## src/rtl/keypad_scanner.sv

```systemverilog
// keypad_scanner: scans a 5x4 key matrix, debounces presses/releases and emits one-cycle key strobes.
// Optional BKSP auto-repeat is built only when KEY_REPEAT_EN is defined.
module keypad_scanner #(
    parameter int SCAN_DIV        = 1000,
    parameter int DEBOUNCE_CYCLES = 20000
`ifdef KEY_REPEAT_EN
    ,
    parameter int REPEAT_CYCLES   = 5000000
`endif
) (
    input  logic       clock,
    input  logic       reset,
    input  logic [3:0] col_n,
    output logic [4:0] row_n,
    output logic       key_dig,
    output logic       key_op,
    output logic       key_sub,
    output logic       key_ex,
    output logic       key_bksp,
    output logic       key_ms,
    output logic       key_mr,
    output logic       key_mc,
    output logic       key_clr,
    output logic [3:0] digit,
    output logic [1:0] op_code
);
    localparam int DW = $clog2(SCAN_DIV);
    localparam int BW = $clog2(DEBOUNCE_CYCLES);
    localparam logic [DW-1:0] DIV_LAST = DW'(SCAN_DIV - 1);
    localparam logic [BW-1:0] DB_LAST  = BW'(DEBOUNCE_CYCLES - 1);

    typedef enum logic [2:0] {SCAN, DEBOUNCE, EMIT, WAIT_REL, REL_DEBOUNCE} state_t;

    state_t        state;
    logic [3:0]    col_m, col_s;
    logic [2:0]    row, row_next;
    logic [1:0]    col, low_col;
    logic [DW-1:0] div;
    logic [BW-1:0] cnt;
    logic          held;
    logic [3:0]    dig_val;

`ifdef KEY_REPEAT_EN
    localparam int RW = $clog2(REPEAT_CYCLES);
    localparam logic [RW-1:0] REP_LAST = RW'(REPEAT_CYCLES - 1);
    logic [RW-1:0] rep;
`endif

    assign row_n    = ~(5'd1 << row);
    assign row_next = (row == 3'd4) ? 3'd0 : row + 3'd1;
    assign low_col  = !col_s[0] ? 2'd0 : !col_s[1] ? 2'd1 : !col_s[2] ? 2'd2 : 2'd3;
    assign held     = !col_s[col];
    assign dig_val  = {1'b0, row} * 4'd3 + {2'b0, col} + 4'd1;

    // two-flop synchroniser for the asynchronous column inputs (idle = all high)
    always_ff @(posedge clock or posedge reset) begin
        if (reset) begin
            col_m <= 4'hF;
            col_s <= 4'hF;
        end else begin
            col_m <= col_n;
            col_s <= col_m;
        end
    end

    // scan/debounce/emit FSM with registered strobes, digit and operator
    always_ff @(posedge clock or posedge reset) begin
        if (reset) begin
            state    <= SCAN;
            row      <= 3'd0;
            col      <= 2'd0;
            div      <= '0;
            cnt      <= '0;
            key_dig  <= 1'b0;
            key_op   <= 1'b0;
            key_sub  <= 1'b0;
            key_ex   <= 1'b0;
            key_bksp <= 1'b0;
            key_ms   <= 1'b0;
            key_mr   <= 1'b0;
            key_mc   <= 1'b0;
            key_clr  <= 1'b0;
            digit    <= 4'd0;
            op_code  <= 2'b00;
`ifdef KEY_REPEAT_EN
            rep      <= '0;
`endif
        end else begin
            key_dig  <= 1'b0;
            key_op   <= 1'b0;
            key_sub  <= 1'b0;
            key_ex   <= 1'b0;
            key_bksp <= 1'b0;
            key_ms   <= 1'b0;
            key_mr   <= 1'b0;
            key_mc   <= 1'b0;
            key_clr  <= 1'b0;
            case (state)
                SCAN: begin
                    if (div == DIV_LAST) begin
                        div <= '0;
                        if (col_s != 4'hF) begin
                            col   <= low_col;
                            cnt   <= '0;
                            state <= DEBOUNCE;
                        end else begin
                            row <= row_next;
                        end
                    end else begin
                        div <= div + 1'b1;
                    end
                end
                DEBOUNCE: begin
                    if (!held) begin
                        state <= SCAN;
                        row   <= row_next;
                        div   <= '0;
                    end else if (cnt == DB_LAST) begin
                        state <= EMIT;
                        if (row < 3'd3) begin
                            if (col == 2'd3) begin
                                key_op  <= 1'b1;
                                key_sub <= (row == 3'd1);
                                op_code <= row[1:0];
                            end else begin
                                key_dig <= 1'b1;
                                digit   <= dig_val;
                            end
                        end else if (row == 3'd3) begin
                            key_clr  <= (col == 2'd0);
                            key_ex   <= (col == 2'd2);
                            key_bksp <= (col == 2'd3);
                            if (col == 2'd1) begin
                                key_dig <= 1'b1;
                                digit   <= 4'd0;
                            end
                        end else begin
                            key_ms <= (col == 2'd0);
                            key_mr <= (col == 2'd1);
                            key_mc <= (col == 2'd2);
                        end
                    end else begin
                        cnt <= cnt + 1'b1;
                    end
                end
                EMIT: begin
                    state <= WAIT_REL;
`ifdef KEY_REPEAT_EN
                    rep   <= RW'(1);
`endif
                end
                WAIT_REL: begin
                    if (!held) begin
                        state <= REL_DEBOUNCE;
                        cnt   <= '0;
`ifdef KEY_REPEAT_EN
                        rep   <= '0;
`endif
                    end
`ifdef KEY_REPEAT_EN
                    else if (row == 3'd3 && col == 2'd3) begin
                        if (rep == REP_LAST) begin
                            key_bksp <= 1'b1;
                            rep      <= '0;
                        end else begin
                            rep <= rep + 1'b1;
                        end
                    end
`endif
                end
                REL_DEBOUNCE: begin
                    if (held) begin
                        state <= WAIT_REL;
                    end else if (cnt == DB_LAST) begin
                        state <= SCAN;
                        row   <= row_next;
                        div   <= '0;
                    end else begin
                        cnt <= cnt + 1'b1;
                    end
                end
                default: state <= SCAN;
            endcase
        end
    end
endmodule

```

## config.mk

```make
export PLATFORM = ihp-sg13g2
export DESIGN_NAME = keypad_scanner
export DESIGN_NICKNAME = d
export VERILOG_FILES = /design/src/rtl/keypad_scanner.sv
export SDC_FILE = /design/constraint.sdc
export NUM_CORES = 1
export LEC_CHECK = 0
export ABC_AREA = 1
export BUFFER_PORTS_ARGS = -buffer_cell sg13g2_buf_2
export CAP_MARGIN = 25
export CORE_ASPECT_RATIO = 1.2
export CORE_MARGIN = 18
export CORE_UTILIZATION = 24
export DETAILED_ROUTE_END_ITERATION = 12
export PLACE_DENSITY_LB_ADDON = 0.3
export RECOVER_POWER = 100
export SYNTH_ARGS = -nofsm -noshare
export SYNTH_HDL_FRONTEND = slang
export SYNTH_SLANG_ARGS = --single-unit
```

## constraint.sdc

```tcl
create_clock -name clock -period 1.3 [get_ports clock]
set_input_delay 0.13 -clock clock [delete_from_list [all_inputs] [get_ports clock]]
set_output_delay 0.13 -clock clock [all_outputs]
set_load 0.03 [all_outputs]
```

* Yosys cells after proc, flatten, opt, wreduce, memory -nomap -nowiden
Cells that the tools add are included.
Cells by class: order comparisons 2, add/subtract/negate cells 5, equality and inequality tests 24, muxes and demuxes 83, multipliers 1, divide/modulo/power cells 0, bitwise operators 2, reductions and logical operators 13, shift-type cells 1
Operators by type and width (number):
- 15-bit 2-to-1 mux | 6
- 15-bit case mux with 4 select lines | 1
- 1-bit 2-to-1 mux | 49
- 10-bit 2-to-1 mux | 4
- 3-bit 2-to-1 mux | 13
- 10-bit case mux with 3 select lines | 1
- 2-bit != test, second input constant | 9
- 6-bit AND reduction | 3
- 4-bit 2-to-1 mux | 4
- 15-bit by 1-bit adder with 15-bit output, second input constant | 1
- 15-bit == test, second input constant | 1
- 3-bit case mux with 5 select lines | 1
- 10-bit by 1-bit adder with 10-bit output, second input constant | 1
- 10-bit == test, second input constant | 1
- 5-bit AND reduction | 2
- 3-bit by 2-bit == test with 1-bit output, second input constant | 3
- 3-bit case mux with 3 select lines | 1
- 3-bit by 1-bit == test with 1-bit output, second input constant | 2
- 3-bit == test, second input constant | 2
- 3-bit != test, second input constant | 2
- 5-bit NOT | 1
- 1-bit by 3-bit left shift with 5-bit output, first input constant | 1
- 4-bit by 1-bit adder with 4-bit output, second input constant | 1
- 4-bit by 2-bit adder with 4-bit output | 1
- 17 further kinds | 20
Word-level totals: ROM bits 0, latch bits 0, input port bits 6, flip-flop bits (word level) 56, output and inout port bits 20, logic and storage cells 149, memories kept 0, memory bits (writable) 0

* Logic depth before layout (Yosys ltp)
Gate-level depths: netlist of run 1.
depth after elaboration 7, depth in mapped cells 13

* Least setup slack after synthesis of run 1
No wires, ideal clock.
path kind reg-to-reg, start point register col[1], end point register cnt[2], slack 77 ps, buffers on the path 1, arrival time 1105 ps, required time 1181 ps, cell stages (with the launch flop) 13, path through dfrbpq_1 -> inv_2 -> nor3_1 -> nor2_1 -> and2_2 -> nand2_1 -> nand2_2 -> inv_1 -> nand2_2 -> buf_4 -> nor3_2 -> nand2_1 -> nor2b_1
Between the ends: word-level cells in the longest chain between the ends 4
RTL lines:
- from (decl) | RTL line 37 | logic [1:0] col, low_col;
- from (signal assigned) | RTL line 103 | col <= low_col;
- 1-bit binary-select mux with 2-bit select * | RTL line 52 | assign held = !col_s[col];
- 1-bit 2-to-1 mux (not written as such) * | RTL line 52
- 2-bit != test (no line)
- 6-bit AND reduction (no line) *
- to (signal assigned) | RTL line 143 | cnt <= cnt + 1'b1;
- to (signal assigned) | RTL line 179 | cnt <= cnt + 1'b1;
- to (decl) | RTL line 39 | logic [BW-1:0] cnt;
Mark *: on every way between the ends. The rest lies on a longest branch, timed or not. The select of a mux whose other input is x is not followed. A chain may end at the register's enable or synchronous reset.

* Worst setup path in the final report of run 1
start point register cnt[0], end point register cnt[13]
Between the ends: word-level cells in the longest chain between the ends 4
RTL lines:
- 15-bit by 1-bit adder with 15-bit output / 15-bit == test (equally long branches)
- 15-bit 2-to-1 mux * | RTL line 118, 174
- 15-bit 2-to-1 mux, on equally long branches | RTL line 172, 114
- 15-bit case mux with 4 select lines * | RTL line 98 | case (state)
Marked as above.

==> results of run 1 <==
state kept, by name, summed over array words and instances, names as in the netlist, 2 cells and up:
name / count
col: 2
cnt: 15
state: 3
row: 3
op_code: 2
digit: 4
col_m: 4
div: 10
col_s: 4
final cells by class:
cell class / instances / area (sq um) / area share
repair buffers: 95 / 798.3 / 0.1269
flip-flops and latches: 56 / 2747 / 0.4367
clock buffers: 9 / 212.3 / 0.03375
inverters: 60 / 348.4 / 0.05538
multi-input cells: 220 / 2185 / 0.3473
timing repair:
item | 4_1_cts | 5_1_grt
gates resized for setup | 6 | 65
cloned | 0 | 0
setup buffers | 2 | 18
endpoints found under the setup margin | 15 | 42
pin swaps | 3 | 18
worst min path at each step:
stage                to  depth (start not counted)     start  slack, ns
2_1_floorplan  col_m[0]                          1  col_n[0]       0.18
3_3_place_gp   col_s[0]                          0  col_m[0]       0.19
3_5_place_dp   col_s[0]                          0  col_m[0]       0.19
4_1_cts        col_m[3]                          2  col_n[3]       0.05
5_1_grt        col_m[3]                          2  col_n[3]       0.04
6_report       col_m[3]                          2  col_n[3]       0.06
worst max-delay path, delay by kind of cell, from the launching register on:
| kind | cells | cell delay (ns) |
|---|---|---|
| AOI/OAI and AO/OA | 1 | 0.03 |
| buffers and inverters | 2 | 0.22 |
| DFF | 1 | 0.18 |
| and+or+nand+nor | 6 | 0.83 |
layer usage:
layer,part of all wire,up-vias,global-route usage,routed length (um)
Metal5,0,-,0,0
Metal3,0.44,28,0.06209,4029
Metal1,-,1341,-,-
Metal4,0.020,0,0.0005427,183
Metal2,0.54,1069,0.09281,4906
through the flow:
stage	hold WS (ns)	cell area (sq um)
floorplan	0.1808	5091
global placement	0.1854	5657
detailed placement	0.1853	5657
CTS	0.04756	5908
global route	0.03813	6291
finish	0.05617	6291
where the power goes:
part / internal [mW] / switching, mW
clock: 0.510 / 0.397
combinational: 0.0133 / 0.0295
sequential: 2.32 / 0.00315
total: 2.84 / 0.429
logic make-up after synthesis:
logic type | synth area share
flip-flops | 0.5390
AO/OA/AOI/OAI | 0.08554
XOR/XNOR | 0.008556
buffers and inverters | 0.07380
AND/OR/NAND/NOR | 0.2931
cells in the final DEF, fill, tap and decap left out, types with 10 or more instances in the layout:
| cell type | n |
|---|---|
| sg13g2_a21oi_2 | 10 |
| sg13g2_nor2_1 | 27 |
| sg13g2_nand3_1 | 16 |
| sg13g2_nor3_2 | 13 |
| sg13g2_buf_1 | 68 |
| sg13g2_nand2_2 | 18 |
| sg13g2_o21ai_1 | 23 |
| sg13g2_a21oi_1 | 10 |
| sg13g2_nand2_1 | 34 |
| sg13g2_nor2_2 | 22 |
| sg13g2_buf_8 | 12 |
| sg13g2_nor3_1 | 10 |
| sg13g2_buf_2 | 21 |
| sg13g2_dfrbpq_1 | 54 |
| sg13g2_inv_1 | 50 |
==> impl_results.html, run 1 <==
<table>
<tr><th>Metric</th><th>Value</th></tr>
<tr><th colspan="2">Route</th></tr>
<tr><td>DR vias</td><td>2438</td></tr>
<tr><td>Drt wl/cell</td><td>20.73 um</td></tr>
<tr><td>Number of DRC markers in iteration 0</td><td>126</td></tr>
<tr><td>DRC violations left</td><td>0</td></tr>
<tr><td>Number of vias per cell after detailed routing</td><td>5.541</td></tr>
<tr><td>Wire length after detailed routing</td><td>9119 um</td></tr>
<tr><td>1st-pass router iterations</td><td>4</td></tr>
<tr><td>Remaining antenna violation count</td><td>0</td></tr>
<tr><th colspan="2">Critical path</th></tr>
<tr><td>Worst EP required</td><td>1.36 ns</td></tr>
<tr><td>Element type at the critical path end</td><td>register</td></tr>
<tr><td>Largest stage delay on the critical path</td><td>0.20 ns</td></tr>
<tr><td>Critical Path Sink</td><td>cnt[13]</td></tr>
<tr><td>CP startpoint kind</td><td>register</td></tr>
<tr><td>FF-to-FF path depth</td><td>9</td></tr>
<tr><td>Setup slack of the most critical reg-to-reg path</td><td>-0.07 ns</td></tr>
<tr><td>FF-to-FF End</td><td>cnt[13]</td></tr>
<tr><td>Launching instance or port of the critical path</td><td>cnt[0]</td></tr>
<tr><td>Worst reg2reg path startpoint</td><td>cnt[0]</td></tr>
<tr><td>Cell with the largest stage delay on the worst path</td><td>sg13g2_nor3_2</td></tr>
<tr><td>Startpoint-to-endpoint class of the critical path</td><td>reg2reg</td></tr>
<tr><td>Worst-path maximum fanout</td><td>5</td></tr>
<tr><td>List of cells traversed by the critical path</td><td>nand3_1, nor3_2, nand4_1, buf_2, nor3_2, nand3_1, buf_2, nand2_2, a21oi_2</td></tr>
<tr><td>Data arrival time of the critical path</td><td>1.43 ns</td></tr>
<tr><th colspan="2">Timing</th></tr>
<tr><td>PnR worst setup slack</td><td>-0.07095 ns</td></tr>
<tr><td>RSZ-0062 raised after global routing</td><td>yes</td></tr>
<tr><td>Endpoints failing setup</td><td>11</td></tr>
<tr><td>Total negative slack</td><td>-0.2418 ns</td></tr>
<tr><td>Fin crit share</td><td>1.055</td></tr>
<tr><td>Max-fanout violation count</td><td>0</td></tr>
<tr><td>Final-report max-slew violation count</td><td>0</td></tr>
<tr><td>Final setup skew</td><td>0.003993 ns</td></tr>
<tr><td>Maximum clock rate</td><td>0.7294 GHz</td></tr>
<tr><td>Minimum clock period after layout</td><td>1.371 ns</td></tr>
<tr><td>Slew margin rel.</td><td>0.9066</td></tr>
<tr><td>Fin. Hold Viols</td><td>0</td></tr>
<tr><td>Worst-Margin Slew</td><td>0.2343 ns</td></tr>
<tr><th colspan="2">Clocking</th></tr>
<tr><td>Number of clock buffers inserted by TritonCTS</td><td>9</td></tr>
<tr><td>Clock tree from TritonCTS</td><td>done</td></tr>
<tr><td>Buffers from clock root to sink, at most</td><td>2</td></tr>
<tr><td>Hold-fix buffer count after cts</td><td>0</td></tr>
<tr><td>Insertion delay to the later sink of the worst-skew pair</td><td>0.18 ns</td></tr>
<tr><td>Clock-pin transition on the worst setup and hold timing paths</td><td>0.03 ns</td></tr>
<tr><td>CTS sink cnt</td><td>56</td></tr>
<tr><td>CTS Root Cell</td><td>sg13g2_buf_8</td></tr>
<tr><td>Number of levels the H-tree was split into</td><td>3</td></tr>
<tr><th colspan="2">Layout</th></tr>
<tr><td>Antenna Diode Count</td><td>0</td></tr>
<tr><td>Core occupancy in the finished layout</td><td>0.3064</td></tr>
<tr><td>Finished Layout Cells</td><td>440</td></tr>
<tr><td>Nets</td><td>448</td></tr>
<tr><td>Proportion of layout cells with a drive suffix above 1</td><td>0.2636</td></tr>
<tr><td>Total of fill cells in the finished design</td><td>1423</td></tr>
<tr><td>Area added between synthesis and finish</td><td>23.60%</td></tr>
<tr><th colspan="2">Synth</th></tr>
<tr><td>Synthesized area per cell</td><td>15.06 sq um</td></tr>
<tr><td>Prevailing post-synth register cell</td><td>sg13g2_dfrbpq_1</td></tr>
<tr><td>Largest area contributor in the netlist</td><td>sg13g2_dfrbpq_1</td></tr>
<tr><td>Post-synthesis instance area</td><td>0.005089 sq mm</td></tr>
<tr><td>Total of warnings raised by yosys</td><td>1</td></tr>
<tr><td>Most frequent cells after synthesis</td><td>56 x sg13g2_dfrbpq_1, 54 x sg13g2_inv_1, 44 x sg13g2_nand2_1, 44 x sg13g2_nor2_1, 23 x sg13g2_o21ai_1</td></tr>
<tr><td>Synthesis-stage register bit count</td><td>56</td></tr>
<tr><td>Mapped Nets</td><td>344</td></tr>
<tr><td>Leading cell types by total area after synthesis</td><td>sg13g2_dfrbpq_1 54%, sg13g2_nand2_1 6.3%, sg13g2_nor2_1 6.3%</td></tr>
<tr><td>Post-Synthesis Cells</td><td>338</td></tr>
<tr><td>Most frequent cell after synthesis</td><td>sg13g2_dfrbpq_1</td></tr>
<tr><td>Share of the yosys chip area belonging to registers</td><td>0.5390</td></tr>
<tr><td>Fraction of post-synthesis cell area in the top cell type by area</td><td>0.5390</td></tr>
<tr><td>Post-synthesis cell type count</td><td>27</td></tr>
<tr><th colspan="2">Floorplan</th></tr>
<tr><td>Starting utilization of the core area</td><td>0.2479</td></tr>
<tr><td>Overall die area</td><td>0.03303 sq mm</td></tr>
<tr><td>Count of inserted tapcells</td><td>0</td></tr>
<tr><td>Horizontal die dimension</td><td>168.9 um</td></tr>
<tr><td>Placement row count</td><td>41</td></tr>
<tr><td>Num ports</td><td>26</td></tr>
<tr><td>Area inside the core boundary</td><td>0.02053 sq mm</td></tr>
<tr><td>Overall die height</td><td>195.5 um</td></tr>
<tr><th colspan="2">Power</th></tr>
<tr><td>Overall power</td><td>3.274 mW</td></tr>
<tr><td>Power density relative to cell area</td><td>520.5 mW/mm^2</td></tr>
<tr><td>Maximum VDD drop</td><td>4030 uV</td></tr>
<tr><td>Standby leakage power</td><td>907.0 nW</td></tr>
<tr><th colspan="2">GRT</th></tr>
<tr><td>Wire length of the first global-routing pass</td><td>14670 um</td></tr>
<tr><td>Number of global-route vias before repair</td><td>2476</td></tr>
<tr><td>Combined global-route utilization of all metal layers</td><td>0.03805</td></tr>
<tr><td>Antenna violations before repair</td><td>0</td></tr>
<tr><td>Global route overflow</td><td>0</td></tr>
<tr><td>Maximum number of pins on one net before global-route repair</td><td>9</td></tr>
<tr><th colspan="2">Placed design</th></tr>
<tr><td>Post-detailed-placement half-perimeter wirelength</td><td>7020 um</td></tr>
<tr><td>Count of port buffers added during placement</td><td>25</td></tr>
<tr><td>Setup slack at placement</td><td>-0.05469 ns</td></tr>
<tr><td>Count of placed standard cells including taps</td><td>411</td></tr>
<tr><td>RD Place Congestion</td><td>0.4415</td></tr>
<tr><th colspan="2">Run status</th></tr>
<tr><td>Result of the run</td><td>complete, but fails checks</td></tr>
<tr><td>Failing checks</td><td>negative setup slack</td></tr>
<tr><th colspan="2">Job</th></tr>
<tr><td>Count of maximum capacitance violations</td><td>0</td></tr>
<tr><th colspan="2">Min path</th></tr>
<tr><td>Worst hold path class</td><td>in2reg</td></tr>
</table>
Note: power is estimated with default switching activity, not from simulation.
==> run 2: changes to the inputs <==
--- a/config.mk
+++ b/config.mk
@@ -8,9 +8,11 @@
 export ABC_AREA = 1
 export BUFFER_PORTS_ARGS = -buffer_cell sg13g2_buf_2
 export CAP_MARGIN = 25
+export CELL_PAD_IN_SITES_DETAIL_PLACEMENT = 0
+export CELL_PAD_IN_SITES_GLOBAL_PLACEMENT = 1
 export CORE_ASPECT_RATIO = 1.2
 export CORE_MARGIN = 18
-export CORE_UTILIZATION = 24
+export CORE_UTILIZATION = 30
 export DETAILED_ROUTE_END_ITERATION = 12
 export PLACE_DENSITY_LB_ADDON = 0.3
 export RECOVER_POWER = 100
==> impl_results.html, run 2 (same netlist as run 1, synthesis figures left out) <==
<table>
<tr><th>Metric</th><th>Value</th></tr>
<tr><th colspan="2">Run status</th></tr>
<tr><td>Result of the run</td><td>complete, but fails checks (unchanged)</td></tr>
<tr><td>Failing checks</td><td>negative setup slack (unchanged)</td></tr>
<tr><th colspan="2">Job</th></tr>
<tr><td>Count of maximum capacitance violations</td><td>0 (unchanged)</td></tr>
<tr><th colspan="2">Route</th></tr>
<tr><td>Wire length on Metal3</td><td>3968 um (was 4029 um)</td></tr>
<tr><td>Highest metal used</td><td>Metal4 (unchanged)</td></tr>
<tr><td>Number of vias per cell after detailed routing</td><td>5.535 (was 5.541)</td></tr>
<tr><td>DR vias</td><td>2452 (was 2438)</td></tr>
<tr><td>1st-pass router iterations</td><td>4 (unchanged)</td></tr>
<tr><td>Drt wl/cell</td><td>21.08 um (was 20.73 um)</td></tr>
<tr><td>Metal4 routed WL</td><td>149 um (was 183 um)</td></tr>
<tr><td>Length of routed wiring on Metal2</td><td>5222 um (was 4906 um)</td></tr>
<tr><td>Number of DRC markers in iteration 0</td><td>77 (was 126)</td></tr>
<tr><td>Wire length after detailed routing</td><td>9340 um (was 9119 um)</td></tr>
<tr><td>DRC violations left</td><td>0 (unchanged)</td></tr>
<tr><td>Remaining antenna violation count</td><td>0 (unchanged)</td></tr>
<tr><th colspan="2">Timing</th></tr>
<tr><td>Fin crit share</td><td>1.004 (was 1.055)</td></tr>
<tr><td>Max-fanout violation count</td><td>0 (unchanged)</td></tr>
<tr><td>Minimum clock period after layout</td><td>1.305 ns (was 1.371 ns)</td></tr>
<tr><td>Fin. Hold Viols</td><td>0 (unchanged)</td></tr>
<tr><td>Worst-Margin Slew</td><td>0.2291 ns (was 0.2343 ns)</td></tr>
<tr><td>Maximum clock rate</td><td>0.7662 GHz (was 0.7294 GHz)</td></tr>
<tr><td>Slew margin rel.</td><td>0.9086 (was 0.9066)</td></tr>
<tr><td>Final setup skew</td><td>0.003559 ns (was 0.003993 ns)</td></tr>
<tr><td>Final-report max-slew violation count</td><td>0 (unchanged)</td></tr>
<tr><td>RSZ-0062 raised after global routing</td><td>yes (unchanged)</td></tr>
<tr><td>Endpoints failing setup</td><td>2 (was 11)</td></tr>
<tr><td>PnR worst setup slack</td><td>-0.005173 ns (was -0.07095 ns)</td></tr>
<tr><th colspan="2">Layout</th></tr>
<tr><td>Finished Layout Cells</td><td>443 (was 440)</td></tr>
<tr><td>Most frequent cells in the layout</td><td>79 x sg13g2_buf_1, 52 x sg13g2_dfrbpq_1, 51 x sg13g2_inv_1, 33 x sg13g2_nand2_1, 31 x sg13g2_nor2_1 (was 68 x sg13g2_buf_1, 54 x sg13g2_dfrbpq_1, 50 x sg13g2_inv_1, 34 x sg13g2_nand2_1, 27 x sg13g2_nor2_1)</td></tr>
<tr><td>Most common cell after layout, fill and taps aside</td><td>sg13g2_buf_1 (unchanged)</td></tr>
<tr><td>Core occupancy in the finished layout</td><td>0.3819 (was 0.3064)</td></tr>
<tr><td>Register with the most flip-flops</td><td>cnt (unchanged)</td></tr>
<tr><td>Proportion of layout cells with a drive suffix above 1</td><td>0.2483 (was 0.2636)</td></tr>
<tr><td>Antenna Diode Count</td><td>0 (unchanged)</td></tr>
<tr><td>Nets</td><td>451 (was 448)</td></tr>
<tr><td>Footprint of the multi-input gates</td><td>0.002205 sq mm (was 0.002185 sq mm)</td></tr>
<tr><td>Registers with the highest flip-flop counts</td><td>cnt x15, div x10 (unchanged)</td></tr>
<tr><td>Total of fill cells in the finished design</td><td>1101 (was 1423)</td></tr>
<tr><td>Register cell area after layout</td><td>0.002751 sq mm (was 0.002747 sq mm)</td></tr>
<tr><td>Max reg flops</td><td>15 (unchanged)</td></tr>
<tr><td>Area of all placed cells without fillers</td><td>0.006332 sq mm (was 0.006291 sq mm)</td></tr>
<tr><td>Area added between synthesis and finish</td><td>24.42% (was 23.60%)</td></tr>
<tr><th colspan="2">Critical path</th></tr>
<tr><td>FF-to-FF path depth</td><td>10 (was 9)</td></tr>
<tr><td>Count of buffer and inverter cells on the critical path</td><td>3 (was 2)</td></tr>
<tr><td>Setup slack of the most critical reg-to-reg path</td><td>-0.005 ns (was -0.07 ns)</td></tr>
<tr><td>CP startpoint kind</td><td>register (unchanged)</td></tr>
<tr><td>FF-to-FF End</td><td>state[1] (was cnt[13])</td></tr>
<tr><td>Largest stage delay on the critical path</td><td>0.19 ns (was 0.20 ns)</td></tr>
<tr><td>Family of cells with the greatest summed delay on the critical path</td><td>simple AND/OR/NAND/NOR gates (unchanged)</td></tr>
<tr><td>Worst reg2reg path startpoint</td><td>cnt[0] (unchanged)</td></tr>
<tr><td>Data arrival time of the critical path</td><td>1.35 ns (was 1.43 ns)</td></tr>
<tr><td>Element type at the critical path end</td><td>register (unchanged)</td></tr>
<tr><td>Launching instance or port of the critical path</td><td>cnt[0] (unchanged)</td></tr>
<tr><td>Worst EP required</td><td>1.34 ns (was 1.36 ns)</td></tr>
<tr><td>Cell with the largest stage delay on the worst path</td><td>sg13g2_dfrbpq_1 (was sg13g2_nor3_2)</td></tr>
<tr><td>Worst-path maximum fanout</td><td>4 (was 5)</td></tr>
<tr><td>List of cells traversed by the critical path</td><td>nand3_1, nor3_2, buf_2, buf_1, nand2_2, nand3b_1, nand3_1, buf_4, nand3b_1, o21ai_1 (was nand3_1, nor3_2, nand4_1, buf_2, nor3_2, nand3_1, buf_2, nand2_2, a21oi_2)</td></tr>
<tr><td>Startpoint-to-endpoint class of the critical path</td><td>reg2reg (unchanged)</td></tr>
<tr><th colspan="2">Placed design</th></tr>
<tr><td>Cell area reported after detailed placement</td><td>0.005701 sq mm (was 0.005657 sq mm)</td></tr>
<tr><td>Count of port buffers added during placement</td><td>25 (unchanged)</td></tr>
<tr><td>Post-detailed-placement half-perimeter wirelength</td><td>7083 um (was 7020 um)</td></tr>
<tr><td>RD Place Congestion</td><td>0.4374 (was 0.4415)</td></tr>
<tr><td>Setup slack at placement</td><td>-0.05253 ns (was -0.05469 ns)</td></tr>
<tr><td>Count of placed standard cells including taps</td><td>416 (was 411)</td></tr>
<tr><th colspan="2">GRT</th></tr>
<tr><td>Maximum number of pins on one net before global-route repair</td><td>9 (unchanged)</td></tr>
<tr><td>Number of global-route vias before repair</td><td>2376 (was 2476)</td></tr>
<tr><td>Combined global-route utilization of all metal layers</td><td>0.04642 (was 0.03805)</td></tr>
<tr><td>Global route overflow</td><td>0 (unchanged)</td></tr>
<tr><td>Antenna violations before repair</td><td>0 (unchanged)</td></tr>
<tr><td>Wire length of the first global-routing pass</td><td>14390 um (was 14670 um)</td></tr>
<tr><th colspan="2">Power</th></tr>
<tr><td>Maximum VDD drop</td><td>6030 uV (was 4030 uV)</td></tr>
<tr><td>Standby leakage power</td><td>660.3 nW (was 907.0 nW)</td></tr>
<tr><td>Power density relative to cell area</td><td>517.8 mW/mm^2 (was 520.5 mW/mm^2)</td></tr>
<tr><th colspan="2">Clocking</th></tr>
<tr><td>CTS sink cnt</td><td>56 (unchanged)</td></tr>
<tr><td>Clock tree from TritonCTS</td><td>done (unchanged)</td></tr>
<tr><td>Clock-pin transition on the worst setup and hold timing paths</td><td>0.03 ns (about the same)</td></tr>
<tr><td>CTS Root Cell</td><td>sg13g2_buf_8 (unchanged)</td></tr>
<tr><td>Number of levels the H-tree was split into</td><td>3 (unchanged)</td></tr>
<tr><td>Buffers from clock root to sink, at most</td><td>2 (unchanged)</td></tr>
<tr><td>Insertion delay to the later sink of the worst-skew pair</td><td>0.18 ns (about the same)</td></tr>
<tr><td>Number of clock buffers inserted by TritonCTS</td><td>9 (unchanged)</td></tr>
<tr><th colspan="2">Min path</th></tr>
<tr><td>Hold Path Stages</td><td>2 (unchanged)</td></tr>
<tr><td>Destination of the worst hold path</td><td>col_m[3] (unchanged)</td></tr>
<tr><td>Worst hold path class</td><td>in2reg (unchanged)</td></tr>
<tr><td>Startpoint of the most critical hold path</td><td>col_n[3] (unchanged)</td></tr>
<tr><th colspan="2">Floorplan</th></tr>
<tr><td>Count of inserted tapcells</td><td>0 (unchanged)</td></tr>
<tr><td>Starting utilization of the core area</td><td>0.3069 (was 0.2479)</td></tr>
<tr><td>Overall die height</td><td>178.7 um (was 195.5 um)</td></tr>
<tr><td>Horizontal die dimension</td><td>154.9 um (was 168.9 um)</td></tr>
<tr><td>Placement row count</td><td>37 (was 41)</td></tr>
<tr><td>Area inside the core boundary</td><td>0.01658 sq mm (was 0.02053 sq mm)</td></tr>
<tr><td>Num ports</td><td>26 (unchanged)</td></tr>
<tr><td>Overall die area</td><td>0.02768 sq mm (was 0.03303 sq mm)</td></tr>
</table>
==> run 2: cell count changes in the layout (fill, tap and decap cells not counted), moves of 2 or more <==
cell and change:
sg13g2_nor2_1 +4, sg13g2_dfrbpq_2 +2, sg13g2_inv_2 -2, sg13g2_nor3_1 -6, sg13g2_a21oi_1 +3, sg13g2_nor2_2 -4
sg13g2_nor3_2 +6, sg13g2_dfrbpq_1 -2, sg13g2_buf_2 -8, sg13g2_a21oi_2 -3, sg13g2_buf_1 +11
==> run 2: worst max-delay path by stage <==
stage               end  depth (start not counted)
6_report       state[1]                         10
5_1_grt          row[2]                         12
4_1_cts          div[6]                         10
3_5_place_dp   state[1]                          8
3_3_place_gp    cnt[14]                          8
2_1_floorplan    cnt[2]                         12
==> run 2: repair_timing <==
action,4_1_cts,5_1_grt
endpoints found under the setup margin,16,44
gates cloned,0,0
hold buffers,0,0
setup buffers,4,15
resized for setup,14,56
pin swaps,5,21
==> run 2: layout make-up <==
cell class | count | area share
Clock buffer | 9 | 0.03352
Multi-Input combinational cell | 220 | 0.3481
Inverter | 60 | 0.05530
Timing Repair Buffer | 98 | 0.1287
Sequential cell | 56 | 0.4344
==> run 2: report_power, final <==
part           total, mW  internal (mW)  switching [mW]
logic             0.0451         0.0147          0.0303
clock network      0.909          0.510           0.399
registers           2.32           2.32         0.00301
total               3.28           2.85           0.432
==> run 2: per-layer routing <==
metal / up-vias / track usage
Metal1: 1345 / -
Metal2: 1070 / 0.1208
Metal3: 37 / 0.07103
Metal4: 0 / 0
Metal5: - / 0
==> run 2: stage by stage <==
stage          hold WS [ns]  power, mW  setup TNS, ns
2_1_floorplan        0.1808      2.369              0
3_3_place_gp         0.1846      2.392       -0.02042
3_5_place_dp         0.1842      2.392        -0.2727
4_1_cts             0.04701      3.314       -0.07669
5_1_grt             0.04016      3.371         -3.363
6_report            0.05968      3.279      -0.007258
==> run 3: changes to the inputs <==
--- a/config.mk
+++ b/config.mk
@@ -16,6 +16,7 @@
 export DETAILED_ROUTE_END_ITERATION = 12
 export PLACE_DENSITY_LB_ADDON = 0.3
 export RECOVER_POWER = 100
+export SETUP_SLACK_MARGIN = 0.05
 export SYNTH_ARGS = -nofsm -noshare
 export SYNTH_HDL_FRONTEND = slang
 export SYNTH_SLANG_ARGS = --single-unit
==> impl_results.html, run 3 (same netlist as run 1, synthesis figures left out) <==
<table>
<tr><th>Metric</th><th>Value</th></tr>
<tr><th colspan="2">Layout</th></tr>
<tr><td>Most common cell after layout, fill and taps aside</td><td>sg13g2_buf_1 (unchanged)</td></tr>
<tr><td>Register with the most flip-flops</td><td>cnt (unchanged)</td></tr>
<tr><td>Registers with the highest flip-flop counts</td><td>cnt x15, div x10 (unchanged)</td></tr>
<tr><td>Max reg flops</td><td>15 (unchanged)</td></tr>
<tr><td>Antenna Diode Count</td><td>0 (unchanged)</td></tr>
<tr><td>Core occupancy in the finished layout</td><td>0.3837 (was 0.3819)</td></tr>
<tr><td>Nets</td><td>456 (was 451)</td></tr>
<tr><td>Most frequent cells in the layout</td><td>82 x sg13g2_buf_1, 51 x sg13g2_dfrbpq_1, 49 x sg13g2_inv_1, 35 x sg13g2_nand2_1, 28 x sg13g2_nor2_1 (was 79 x sg13g2_buf_1, 52 x sg13g2_dfrbpq_1, 51 x sg13g2_inv_1, 33 x sg13g2_nand2_1, 31 x sg13g2_nor2_1)</td></tr>
<tr><td>Proportion of layout cells with a drive suffix above 1</td><td>0.2567 (was 0.2483)</td></tr>
<tr><td>Finished Layout Cells</td><td>448 (was 443)</td></tr>
<tr><td>Area added between synthesis and finish</td><td>25.03% (was 24.42%)</td></tr>
<tr><th colspan="2">GRT</th></tr>
<tr><td>Wire length of the first global-routing pass</td><td>14570 um (was 14390 um)</td></tr>
<tr><td>Combined global-route utilization of all metal layers</td><td>0.04679 (was 0.04642)</td></tr>
<tr><td>Global route overflow</td><td>0 (unchanged)</td></tr>
<tr><td>Antenna violations before repair</td><td>0 (unchanged)</td></tr>
<tr><td>Number of global-route vias before repair</td><td>2414 (was 2376)</td></tr>
<tr><td>Maximum number of pins on one net before global-route repair</td><td>9 (unchanged)</td></tr>
<tr><th colspan="2">Job</th></tr>
<tr><td>Count of maximum capacitance violations</td><td>0 (unchanged)</td></tr>
<tr><th colspan="2">Floorplan</th></tr>
<tr><td>Horizontal die dimension</td><td>154.9 um (unchanged)</td></tr>
<tr><td>Starting utilization of the core area</td><td>0.3069 (unchanged)</td></tr>
<tr><td>Overall die area</td><td>0.02768 sq mm (unchanged)</td></tr>
<tr><td>Num ports</td><td>26 (unchanged)</td></tr>
<tr><td>Area inside the core boundary</td><td>0.01658 sq mm (unchanged)</td></tr>
<tr><td>Placement row count</td><td>37 (unchanged)</td></tr>
<tr><td>Count of inserted tapcells</td><td>0 (unchanged)</td></tr>
<tr><td>Overall die height</td><td>178.7 um (unchanged)</td></tr>
<tr><th colspan="2">Critical path</th></tr>
<tr><td>Element type at the critical path end</td><td>register (unchanged)</td></tr>
<tr><td>Setup slack of the most critical reg-to-reg path</td><td>-0.03 ns (was -0.005 ns)</td></tr>
<tr><td>CP startpoint kind</td><td>register (unchanged)</td></tr>
<tr><td>FF-to-FF path depth</td><td>12 (was 10)</td></tr>
<tr><td>Startpoint-to-endpoint class of the critical path</td><td>reg2reg (unchanged)</td></tr>
<tr><td>FF-to-FF End</td><td>cnt[14] (was state[1])</td></tr>
<tr><td>Data arrival time of the critical path</td><td>1.39 ns (was 1.35 ns)</td></tr>
<tr><td>Worst-path maximum fanout</td><td>6 (was 4)</td></tr>
<tr><td>Worst reg2reg path startpoint</td><td>col[0] (was cnt[0])</td></tr>
<tr><td>Worst EP required</td><td>1.36 ns (was 1.34 ns)</td></tr>
<tr><th colspan="2">Placed design</th></tr>
<tr><td>RD Place Congestion</td><td>0.4374 (unchanged)</td></tr>
<tr><td>Post-detailed-placement half-perimeter wirelength</td><td>7083 um (unchanged)</td></tr>
<tr><td>Count of placed standard cells including taps</td><td>416 (unchanged)</td></tr>
<tr><td>Count of port buffers added during placement</td><td>25 (unchanged)</td></tr>
<tr><th colspan="2">Route</th></tr>
<tr><td>1st-pass router iterations</td><td>4 (unchanged)</td></tr>
<tr><td>Number of DRC markers in iteration 0</td><td>75 (was 77)</td></tr>
<tr><td>DR vias</td><td>2477 (was 2452)</td></tr>
<tr><td>Number of vias per cell after detailed routing</td><td>5.529 (was 5.535)</td></tr>
<tr><td>Remaining antenna violation count</td><td>0 (unchanged)</td></tr>
<tr><td>DRC violations left</td><td>0 (unchanged)</td></tr>
<tr><td>Drt wl/cell</td><td>21.10 um (was 21.08 um)</td></tr>
<tr><td>Wire length after detailed routing</td><td>9453 um (was 9340 um)</td></tr>
<tr><td>Length of routed wiring on Metal2</td><td>5256 um (was 5222 um)</td></tr>
<tr><td>Metal4 routed WL</td><td>229 um (was 149 um)</td></tr>
<tr><td>Wire length on Metal3</td><td>3967 um (was 3968 um)</td></tr>
<tr><th colspan="2">Clocking</th></tr>
<tr><td>CTS Root Cell</td><td>sg13g2_buf_8 (unchanged)</td></tr>
<tr><td>Buffers from clock root to sink, at most</td><td>2 (unchanged)</td></tr>
<tr><td>Number of clock buffers inserted by TritonCTS</td><td>9 (unchanged)</td></tr>
<tr><td>CTS sink cnt</td><td>56 (unchanged)</td></tr>
<tr><td>Hold-fix buffer count after cts</td><td>0 (unchanged)</td></tr>
<tr><td>Clock tree from TritonCTS</td><td>done (unchanged)</td></tr>
<tr><td>Insertion delay to the later sink of the worst-skew pair</td><td>0.18 ns (about the same)</td></tr>
<tr><td>Clock-pin transition on the worst setup and hold timing paths</td><td>0.03 ns (about the same)</td></tr>
<tr><td>Number of levels the H-tree was split into</td><td>3 (unchanged)</td></tr>
<tr><th colspan="2">Min path</th></tr>
<tr><td>Destination of the worst hold path</td><td>col_m[3] (unchanged)</td></tr>
<tr><td>Worst hold path class</td><td>in2reg (unchanged)</td></tr>
<tr><td>Startpoint of the most critical hold path</td><td>col_n[3] (unchanged)</td></tr>
<tr><td>Hold Path Stages</td><td>2 (unchanged)</td></tr>
<tr><th colspan="2">Timing</th></tr>
<tr><td>Fin crit share</td><td>1.022 (was 1.004)</td></tr>
<tr><td>Maximum clock rate</td><td>0.7527 GHz (was 0.7662 GHz)</td></tr>
<tr><td>Total negative slack</td><td>-0.1453 ns (was -0.007258 ns)</td></tr>
<tr><td>Fin. Hold Viols</td><td>0 (unchanged)</td></tr>
<tr><td>RSZ-0062 raised after global routing</td><td>yes (unchanged)</td></tr>
<tr><td>Slew margin rel.</td><td>0.9097 (was 0.9086)</td></tr>
<tr><td>Endpoints failing setup</td><td>9 (was 2)</td></tr>
<tr><td>Final setup skew</td><td>0.003075 ns (was 0.003559 ns)</td></tr>
<tr><td>Max-fanout violation count</td><td>0 (unchanged)</td></tr>
<tr><td>Minimum clock period after layout</td><td>1.328 ns (was 1.305 ns)</td></tr>
<tr><td>Final-report max-slew violation count</td><td>0 (unchanged)</td></tr>
<tr><td>PnR worst setup slack</td><td>-0.02849 ns (was -0.005173 ns)</td></tr>
<tr><td>Worst-Margin Slew</td><td>0.2265 ns (was 0.2291 ns)</td></tr>
<tr><th colspan="2">Run status</th></tr>
<tr><td>Result of the run</td><td>complete, but fails checks (unchanged)</td></tr>
<tr><td>Failing checks</td><td>negative setup slack (unchanged)</td></tr>
<tr><th colspan="2">Power</th></tr>
<tr><td>Maximum VDD drop</td><td>6030 uV (about the same)</td></tr>
<tr><td>Power density relative to cell area</td><td>515.2 mW/mm^2 (was 517.8 mW/mm^2)</td></tr>
<tr><td>Standby leakage power</td><td>659.2 nW (was 660.3 nW)</td></tr>
</table>
-- run 3: cell count changes in the layout (fill, tap and decap cells not counted), moves of 3 or more --
cell	before	now
sg13g2_nor2_1	31	28
sg13g2_inv_2	7	10
sg13g2_nor2_2	18	21
sg13g2_buf_2	13	16
sg13g2_buf_1	79	82
-- run 3: worst max path at each step --
stage                start        to  slack (ns)  depth (start not counted)
floorplan           col[1]    cnt[2]        0.08                         12
global placement    cnt[2]   cnt[14]       -0.01                          8
detailed placement  cnt[2]  state[1]       -0.05                          8
CTS                 cnt[0]  digit[2]      -0.009                          9
global route        col[0]   cnt[14]       -0.15                         12
finish              col[0]   cnt[14]       -0.03                         12
-- run 3: layout make-up --
class / instances / area (sq um)
Sequential cell: 56 / 2752
Inverter: 60 / 350.2
Multi-Input combinational cell: 220 / 2208
Clock buffer: 9 / 212.3
Timing Repair Buffer: 103 / 840.1
Fill cell: 1097 / 10220
-- run 3: what timing repair did --
item                                   4_1_cts  5_1_grt
gates cloned                                 0        0
setup buffers                                9       16
setup endpoints to repair                   31       45
resized for setup                           34       38
pin swaps                                   21       17
endpoints found under the hold margin        0        0
-- run 3: through the flow --
| step | hold slack [ns] | instance area, sq um | total power, mW | setup slack [ns] |
|---|---|---|---|---|
| after floorplan | 0.1808 | 5091 | 2.369 | 0.07674 |
| after global placement | 0.1846 | 5701 | 2.392 | -0.01220 |
| after detailed placement | 0.1842 | 5701 | 2.392 | -0.05253 |
| after CTS | 0.04701 | 6147 | 3.315 | -0.009480 |
| after global routing | 0.04020 | 6363 | 3.373 | -0.1462 |
| final | 0.05991 | 6363 | 3.278 | -0.02849 |
-- run 3: power breakdown --
group          total, mW  switching (mW)  internal, mW
clock network      0.907           0.397         0.510
registers           2.33         0.00316          2.32
logic             0.0447          0.0303        0.0144
-- run 3: critical path, cell delays in order (launching register included) --
cell,delay [ns]
sg13g2_dfrbpq_2,0.21
sg13g2_buf_1,0.09
sg13g2_nor3_2,0.10
sg13g2_nor2_2,0.06
sg13g2_buf_1,0.07
sg13g2_nand3_1,0.05
sg13g2_buf_1,0.09
sg13g2_nand3_1,0.10
sg13g2_nor3_2,0.10
sg13g2_buf_8,0.11
sg13g2_nand3_1,0.09
sg13g2_nand2_1,0.05
sg13g2_nor2b_2,0.09
-- run 3: routing by layer --
layer | track usage | vias up | share of wire
Metal1 | - | 1358 | -
Metal2 | 0.1213 | 1077 | 0.56
Metal3 | 0.07192 | 42 | 0.42
Metal4 | 0 | 0 | 0.024
Metal5 | 0 | - | 0
